[src/rtl/counter_unit.sv]
// counter_unit
// ---------------------------------------------------------------------------
// Free-running unsigned up-counter, WIDTH bits wide. It gives surrounding
// logic a simple cycle count and makes clock activity easy to see during
// waveform-based bring-up.
//
// There is no enable, load, direction control or overflow flag. While out of
// reset the counter steps by one on every rising clock edge. After all-ones
// it wraps to zero, so the sequence repeats every 2**WIDTH cycles.
//
// Ports (positional order count, clk, reset):
//   count : out, WIDTH bits. Registered count, taken straight from the
//           state register. There is no combinational path from any input.
//   clk   : in. System clock. All state changes happen on its rising edge.
//   reset : in. Asynchronous, active-low. 0 clears count at once and holds
//           it at 0 whatever clk does.
//
// Parameters:
//   WIDTH : counter width in bits, legal range 1..32, default 4.
//
// Reset release is expected to happen away from active clock edges. This
// block adds no synchroniser for it.
// ---------------------------------------------------------------------------
module counter_unit #(
  parameter int WIDTH = 4
) (
  output logic [WIDTH-1:0] count,
  input  logic             clk,
  input  logic             reset
);

  logic [WIDTH-1:0] r_count;
  logic [WIDTH-1:0] w_count_next;

  // The add is WIDTH bits wide, so the carry out of the MSB is dropped.
  // That gives the wrap from all-ones back to zero.
  assign w_count_next = r_count + WIDTH'(1);

  always_ff @(posedge clk or negedge reset) begin
    if (!reset) begin
      r_count <= '0;
    end else begin
      r_count <= w_count_next;
    end
  end

  assign count = r_count;

endmodule

[config.mk]
export PLATFORM = asap7
export DESIGN_NAME = counter_unit
export DESIGN_NICKNAME = d
export VERILOG_FILES = /design/src/rtl/counter_unit.sv
export SDC_FILE = /design/constraint.sdc
export NUM_CORES = 1
export LEC_CHECK = 0
export ABC_CLOCK_PERIOD_IN_PS = 249
export BUFFER_PORTS_ARGS = -buffer_cell BUFx2_ASAP7_75t_R
export CORE_AREA = 3 3 7.1 7.3
export CORNER = TC
export CTS_CLUSTER_DIAMETER = 50
export DETAILED_ROUTE_END_ITERATION = 12
export DIE_AREA = 0 0 10.1 10.3
export MAX_ROUTING_LAYER = M5
export PLACE_DENSITY = 0.3
export SKIP_CTS_REPAIR_TIMING = 1
export SLEW_MARGIN = 15
export SYNTH_ARGS = -nofsm -noshare
export SYNTH_HDL_FRONTEND = slang
export SYNTH_SLANG_ARGS = --single-unit
[constraint.sdc]
# times in ps, capacitances in fF
create_clock -name clk -period 249 [get_ports clk]
set_clock_uncertainty 15 [all_clocks]
set_input_delay 0 -clock clk [delete_from_list [all_inputs] [get_ports clk]]
set_output_delay 0 -clock clk [all_outputs]
set_load 2 [all_outputs]
==> impl_metrics.yaml, run 1 <==
floorplan:
  initial_utilization_pct: 14.4
  die_y_um: 10.3
  die_x_um: 10.1
  dieArea_sq_um: 104
  rows: 15
  core_region_area_sq_um: 16.4
  ioPinCount: 6
setup_path:
  critPathArrivalTime_ps: 166
  worstPathMaxFanout: 5
  crit_path_cell_trace: "OR3x1 > XNOR2x1"
  slowest_delay_ps: 75
  crit_path_end_kind: "flip-flop"
  path_delay_family: "flip-flops"
  slowest_stage: "DFFASRHQNx1"
  path_class: "reg -> reg"
  required_ps: 249
  cp_num_buf_inv: 0
  startpoint_type: "flip-flop"
clock_network:
  clk_latency_ps: 34
  clk_pin_slew_ps: 9
  htreeDepth: 1
  cts_tree: "done"
  clockBufferDepth: 2
  clock_sinks: 4
  cts_root_buf: "BUFx2"
  cts_made_buffers: 3
sta:
  setup_ws_ps: 82.8
  max-slew-margin-rel_pct: 83.5
  rsz0062_at_grt: "false"
  whs_ps: 5.20
  clock.fmax_mhz: 6020
  finalCriticalPeriod_ps: 166
  maxSlewViolCount: 0
  setup_violations: 0
  worstMarginPinSlew_ps: 52.8
  fin_crit_sh_pct: 66.8
  hold_viol: 0
  setup_tns_ps: 0
routing:
  viasPerCell: 2.61
  num_vias: 154
  wl_per_cell_um: 0.881
  ant_nets: 0
  totalWireLength_um: 52
  drc_errors: 0
  drtPass1Iterations: 2
  drt_iter0_markers: 2
place:
  placement.setup.worst_slack_ps: 78.2
  gp_congestion: 0.469
  dp_hpwl_um: 43.3
  portBuffers: 5
pwr:
  peakVddDrop_v: 0.00152
  power_leakage_nw: 2.87
  p_per_area_nw_per_um2: 7960
logic_synthesis:
  ys_seq_area_share_pct: 64.2
  synth.avg_cell_area_sq_um: 0.169
  synth.distinct_cells: 8
  synth_seq_cells: 4
  syn_area_sq_um: 2.36
  syn_inst: 14
  yosysTopAreaCell: "DFFASRHQNx1"
  yosys-top-cells-area: "DFFASRHQNx1, INVx1, XNOR2x1"
  synth_top_area_share_pct: 64.2
  yosysWarnings: 1
finish:
  drive_above_1_share_pct: 48.3
  largest_register_ff_count: 4
  layout_common_cells: "BUFx2, INVx1, DFFASRHQNx1, TIEHIx1"
  syn2layout_area_growth_pct: 79.6
  nets: 33
  final_common_cell: "BUFx2"
  num_antenna_cells: 0
global_routing:
  grt_pass1_vias: 166
  grt_pass1_wl_um: 83
  grt_max_degree: 6
  grt_overflow: 0
  grtUsageTotal_pct: 1.01
flow_run:
  max_cap_viol_count: 0
run_status:
  status: "completed"
min_path:
  hold_path.class: "in -> async"
## cell type report
type                       count  area (sq um)
tie                            4         0.175
timing repair buffer           9         0.656
clock buffer                   3         0.219
multi-input combinational      5         0.627
inverter                       4         0.175
tap                           30         0.875
sequential                     4          1.52
fill                          89          12.2
## layer usage
layer / vias to the layer above / wire length [um] / GRT usage [%]
M7: - / 0 / -
M6: 0 / 0 / -
M5: 0 / 4 / 0.228
M4: 4 / 15 / 1.69
M3: 11 / 18 / 1.02
M2: 75 / 14 / 1.11
M1: 64 / - / -
## through the flow
| stage | instance area (sq um) | util (%) | std cells | power (mW) |
|---|---|---|---|---|
| 6_report | 4.24 | 25.9 | 59 | 0.0338 |
| 5_1_grt | 4.24 | 25.9 | 59 | 0.0357 |
| 4_1_cts | 3.95 | 24.1 | 55 | 0.0333 |
| 3_5_place_dp | 3.73 | 22.8 | 52 | 0.0136 |
| 3_3_place_gp | 3.73 | 22.8 | 52 | 0.0136 |
| 2_1_floorplan | 2.49 | - | 17 | 0.0131 |
## kinds of logic (layout without fill, tap and decap cells)
kind of cell	count (synthesis)	after routing	share of synthesized area, %
DFF	4	4	64.2
buffers and inverters	4	16	7.41
xor gates and xnor gates	2	2	14.2
and+or+nand+nor	2	2	7.41
other	1	4	1.85
AOI/OAI and AO/OA	1	1	4.94
## worst reg2reg max path, stage delays in order, from the launching register on
cell	delay, ps
DFFASRHQNx1	75
OR3x1	43
XNOR2x1	14
## synth_stat cells
cell	instances
AND2x2	1
DFFASRHQNx1	4
INVx1	4
OAI21x1	1
OR3x1	1
TIEHIx1	1
XNOR2x1	1
XOR2x2	1
## power breakdown
group / internal (mW) / total, mW / switching [mW]
clock: 0.0121 / 0.0192 / 0.00717
combinational: 0.00101 / 0.00206 / 0.00105
sequential: 0.0125 / 0.0125 / 0
## path summary, 6_finish.rpt
check | depth (start not counted) | slack [ps] | startpoint | to
max in group asynchronous | 5 | 197 | reset | count[1]$_DFF_PN0_
max | 2 | 83 | count[0]$_DFF_PN0_ | count[3]$_DFF_PN0_
max reg2reg | 2 | 83 | count[0]$_DFF_PN0_ | count[3]$_DFF_PN0_
min in group clk | 0 | 49 | count[0]$_DFF_PN0_ | count[0]$_DFF_PN0_
min reg2reg | 0 | 49 | count[0]$_DFF_PN0_ | count[0]$_DFF_PN0_
min | 5 | 5 | reset | count[2]$_DFF_PN0_
Power figures use the tool's default switching activity.
==> inputs of run 2 (changes only) <==
ABC_CLOCK_PERIOD_IN_PS = 160   (was 249)
clock period = 160 ps   (was 249 ps; I/O delays follow)
==> run 2 against run 1 <==
The flow now finishes with violations (setup timing); combinational power is 56% higher; sequential power increased by 55%; critical path depth is 1 higher; critical path type is now reg -> out; largest power group unchanged.
==> impl_metrics.yaml, run 2 (synthesized netlist as in run 1, its figures left out) <==
run_status:
  status: "complete, but fails checks"
  violations: "setup timing"
floorplan:
  die_y_um: 10.3
  initial_utilization_pct: 14.4
  rows: 15
  die_x_um: 10.1
  ioPinCount: 6
  core_region_area_sq_um: 16.4
  dieArea_sq_um: 104
sta:
  hold_viol: 0
  rsz0062_at_grt: "true"
  worstMarginPinSlew_ps: 27.5
  clock.fmax_mhz: 6170
  setup_violations: 2
  finalCriticalPeriod_ps: 162
  max-slew-margin-rel_pct: 91.4
  setup_ws_ps: -2.19
  maxSlewViolCount: 0
  fin_crit_sh_pct: 101
routing:
  wl_m2_um: 19
  ant_nets: 0
  wl_per_cell_um: 0.921
  drt_iter0_markers: 1
  m4_length_um: 12
  viasPerCell: 2.78
  num_vias: 175
  wl_m3_um: 22
  drc_errors: 0
  totalWireLength_um: 58
  drtPass1Iterations: 4
finish:
  syn2layout_area_growth_pct: 106
  drive_above_1_share_pct: 63.6
  final_common_cell: "BUFx2"
  largest_register_ff_count: 4
  num_antenna_cells: 0
  utilization_pct: 29.6
  layout_common_cells: "BUFx2, DFFASRHQNx1, TIEHIx1, BUFx3"
  nets: 37
global_routing:
  grtUsageTotal_pct: 1.07
  grt_pass1_vias: 179
  grt_pass1_wl_um: 91
  grt_max_degree: 5
  grt_overflow: 0
pwr:
  p_switching_uw: 13.0
  power_leakage_nw: 4.66
  power.share.clock_pct: 57.2
  pwr-share-comb_pct: 6.1
  p_seq_share_pct: 36.7
  p_sw_share_pct: 24.6
  peakVddDrop_v: 0.00170
  internal_power_uw: 39.8
  p_per_area_nw_per_um2: 10900
place:
  gp_congestion: 0.483
  portBuffers: 5
  placement.setup.worst_slack_ps: 8.20
  dp_hpwl_um: 49.4
setup_path:
  critPathArrivalTime_ps: 147
  crit_path_end_kind: "output pin"
  crit_path_cell_trace: "BUFx3 > INVx2 > BUFx6f"
  startpoint_type: "flip-flop"
  slowest_stage: "DFFASRHQNx1"
  worstPathMaxFanout: 4
  path_class: "reg -> out"
  required_ps: 145
  slowest_delay_ps: 59
clock_network:
  cts_made_buffers: 3
  clockBufferDepth: 2
  clk_pin_slew_ps: 10
  cts_tree: "done"
  clock_sinks: 4
  cts_root_buf: "BUFx2"
  clk_latency_ps: 33
  htreeDepth: 1
min_path:
  hold_path.class: "in -> async"
flow_run:
  max_cap_viol_count: 0
-- run 2: changes by cell type in the layout (fill, tap and decap cells not counted), sizes merged --
cell	delta
BUF	+4
-- run 2: path summary, 6_finish.rpt --
| path | startpoint | to | slack [ps] | cells past startpoint |
|---|---|---|---|---|
| worst max-delay path | count[0]$_DFF_PN0_ | count[0] | -2 | 3 |
| worst min-delay path | reset | count[3]$_DFF_PN0_ | 5 | 5 |
| worst max register to register | count[2]$_DFF_PN0_ | count[2]$_DFF_PN0_ | -1 | 4 |
| worst min register to register | count[3]$_DFF_PN0_ | count[3]$_DFF_PN0_ | 51 | 2 |
| max in group asynchronous | reset | count[1]$_DFF_PN0_ | 108 | 5 |
| min in group clk | count[3]$_DFF_PN0_ | count[3]$_DFF_PN0_ | 51 | 2 |
-- run 2: through the flow --
| stage | power, mW | hold slack [ps] | area, sq um | instances | setup TNS [ps] |
|---|---|---|---|---|---|
| 3_3_place_gp | 0.0212 | -19.4 | 3.99 | 55 | 0 |
| 3_5_place_dp | 0.0213 | -19.5 | 3.99 | 55 | 0 |
| 4_1_cts | 0.0518 | -57.6 | 4.21 | 58 | -19.2 |
| 6_report | 0.0528 | 5.09 | 4.86 | 63 | -3.24 |
| 2_1_floorplan | 0.0203 | -36.2 | 2.49 | 17 | -4.85 |
| 5_1_grt | 0.0552 | 4.20 | 4.86 | 63 | -23.2 |
-- run 2: final cells by class --
cell class,count,area [sq um]
Clock buffer,3,0.219
Fill cell,92,11.5
Inverter,4,0.219
Multi-Input combinational cell,5,0.627
Sequential cell,4,1.52
Tap cell,30,0.875
Tie cell,4,0.175
Timing Repair Buffer,13,1.22
-- run 2: worst max-delay path, delay by kind of cell (launching register included) --
family   cells  cell delay (ps)
buf+inv      3               54
flops        1               59
-- run 2: routing by layer --
layer | up-vias | global-route usage (%) | share of wire, %
M1 | 72 | - | -
M4 | 4 | 1.45 | 21
M3 | 6 | 0.993 | 38
M2 | 93 | 1.37 | 33
M7 | - | - | 0
M5 | 0 | 0.456 | 6.9
M6 | 0 | - | 0
-- run 2: power by group through the flow --
stage               logic [mW]  registers [mW]  clock network, mW
global route           0.00340          0.0194             0.0325
CTS                    0.00159          0.0194             0.0309
detailed placement     0.00159          0.0197                  0
global placement       0.00159          0.0197                  0
floorplan             0.000662          0.0197                  0
finish                 0.00322          0.0194             0.0302
==> inputs of run 3 (changes only) <==
ABC_CLOCK_PERIOD_IN_PS = 197   (was 160)
clock period = 197 ps   (was 160 ps; I/O delays follow)
==> run 3 against run 2 <==
The flow now finishes without violations; critical path depth shrank 1; clock power shrank 20%; total power shrank 20%; sequential share of layout area grew 3.8 points; via count shrank 8.6%; final cell count shrank 4.8%; hold slack gained 0.081 ps; register-to-register slack gained 31 ps; clock-buffer cell count is the same; flip-flop and latch count is the same; global-route usage shrank 0.14 points.
==> impl_metrics.yaml, run 3 (synthesized netlist as in run 1, its figures left out) <==
run_status:
  status: "completed"
global_routing:
  grt_overflow: 0
  grt_max_degree: 6
  grt_pass1_wl_um: 74
  grtUsageTotal_pct: 0.933
  grt_pass1_vias: 164
setup_path:
  required_ps: 196
  worstPathMaxFanout: 5
  cp_num_buf_inv: 0
  worst_r2r_endpoint: "count[3]$_DFF_PN0_"
  path_delay_family: "flip-flops"
  crit_path_cell_trace: "OR3x1 > XNOR2x1"
  slowest_delay_ps: 75
  r2r-start: "count[0]$_DFF_PN0_"
  critPathArrivalTime_ps: 166
  path_class: "reg -> reg"
  r2r_setup_slack_ps: 30
  startpoint_type: "flip-flop"
  crit_path_end_kind: "flip-flop"
  slowest_stage: "DFFASRHQNx1"
  worst-path-stages: 2
  reg2regPathDepth: 2
clock_network:
  clockBufferDepth: 2
  cts_root_buf: "BUFx2"
  clk_pin_slew_ps: 9
  clk_latency_ps: 34
  clock_sinks: 4
  htreeDepth: 1
  cts_tree: "done"
  cts_made_buffers: 3
pwr:
  power_uw: 42.4
  power_leakage_nw: 3.07
  p_per_area_nw_per_um2: 9800
  peakVddDrop_v: 0.00164
place:
  gp_congestion: 0.470
  dp_hpwl_um: 42
  placement.setup.worst_slack_ps: 27.1
  portBuffers: 5
routing:
  drtPass1Iterations: 2
  ant_nets: 0
  num_vias: 160
  drc_errors: 0
  wl_per_cell_um: 0.817
  totalWireLength_um: 49
  viasPerCell: 2.67
  drt_iter0_markers: 7
sta:
  setup_tns_ps: 0
  max-slew-margin-rel_pct: 83.6
  whs_ps: 5.17
  rsz0062_at_grt: "false"
  finalCriticalPeriod_ps: 167
  worstMarginPinSlew_ps: 52.5
  setup_violations: 0
  setup_ws_ps: 30.2
  clock.fmax_mhz: 6000
  fin_crit_sh_pct: 84.6
  hold_viol: 0
  maxSlewViolCount: 0
finish:
  utilization_pct: 26.4
  syn2layout_area_growth_pct: 83.3
  final_common_cell: "BUFx2"
  largest_register_ff_count: 4
  drive_above_1_share_pct: 50.0
  n_fill_cell: 93
  layout_common_cells: "BUFx2, INVx1, DFFASRHQNx1, TIEHIx1"
  num_antenna_cells: 0
  nets: 34
floorplan:
  dieArea_sq_um: 104
  initial_utilization_pct: 14.4
  die_y_um: 10.3
  ioPinCount: 6
  core_region_area_sq_um: 16.4
  die_x_um: 10.1
  rows: 15
flow_run:
  max_cap_viol_count: 0
min_path:
  hold_path.class: "in -> async"
-- run 3: cell count changes in the layout (fill, tap and decap cells not counted) --
cell | before | now
INVx2 | 3 | 0
BUFx3 | 4 | 1
BUFx6f | 3 | 0
INVx1 | 1 | 4
BUFx2 | 9 | 12
-- run 3: how the worst max path moves through the flow --
| stage | startpoint | to |
|---|---|---|
| 2_1_floorplan | count[0]$_DFF_PN0_ | count[3]$_DFF_PN0_ |
| 3_3_place_gp | count[0]$_DFF_PN0_ | count[3]$_DFF_PN0_ |
| 3_5_place_dp | count[0]$_DFF_PN0_ | count[3]$_DFF_PN0_ |
| 4_1_cts | count[0]$_DFF_PN0_ | count[3]$_DFF_PN0_ |
| 5_1_grt | count[0]$_DFF_PN0_ | count[0] |
| 6_report | count[0]$_DFF_PN0_ | count[3]$_DFF_PN0_ |
-- run 3: layout make-up --
type / count / area, sq um / area share (%)
inverters: 4 / 0.175 / 4.04
flip-flops and latches: 4 / 1.52 / 35.0
repair buffers: 10 / 0.744 / 17.2
tie cells: 4 / 0.175 / 4.04
clock buffers: 3 / 0.219 / 5.05
well taps: 30 / 0.875 / 20.2
multi-input cells: 5 / 0.627 / 14.5
-- run 3: metal layers --
| metal | global-route usage (%) | vias up | routed length, um |
|---|---|---|---|
| M1 | - | 66 | - |
| M5 | 0.342 | 0 | 2 |
| M3 | 0.823 | 10 | 17 |
| M7 | - | - | 0 |
| M4 | 1.81 | 4 | 15 |
| M2 | 0.839 | 80 | 14 |
| M6 | - | 0 | 0 |
-- run 3: where the power goes --
group / leakage [nW] / switching, mW / internal [mW] / total [mW]
logic: 2.22 / 0.00128 / 0.00127 / 0.00256
registers: 0.653 / 0 / 0.0158 / 0.0158
clock network: 0.205 / 0.00885 / 0.0153 / 0.0241
-- run 3: worst reg2reg max path: stages (launching register included) --
cell and delay, ps:
DFFASRHQNx1 75, OR3x1 43, XNOR2x1 14
-- run 3: through the flow --
stage	instance area, sq um	cells
after floorplan	2.49	17
after global placement	3.82	53
after detailed placement	3.82	53
after CTS	4.04	56
after global routing	4.33	60
final	4.33	60
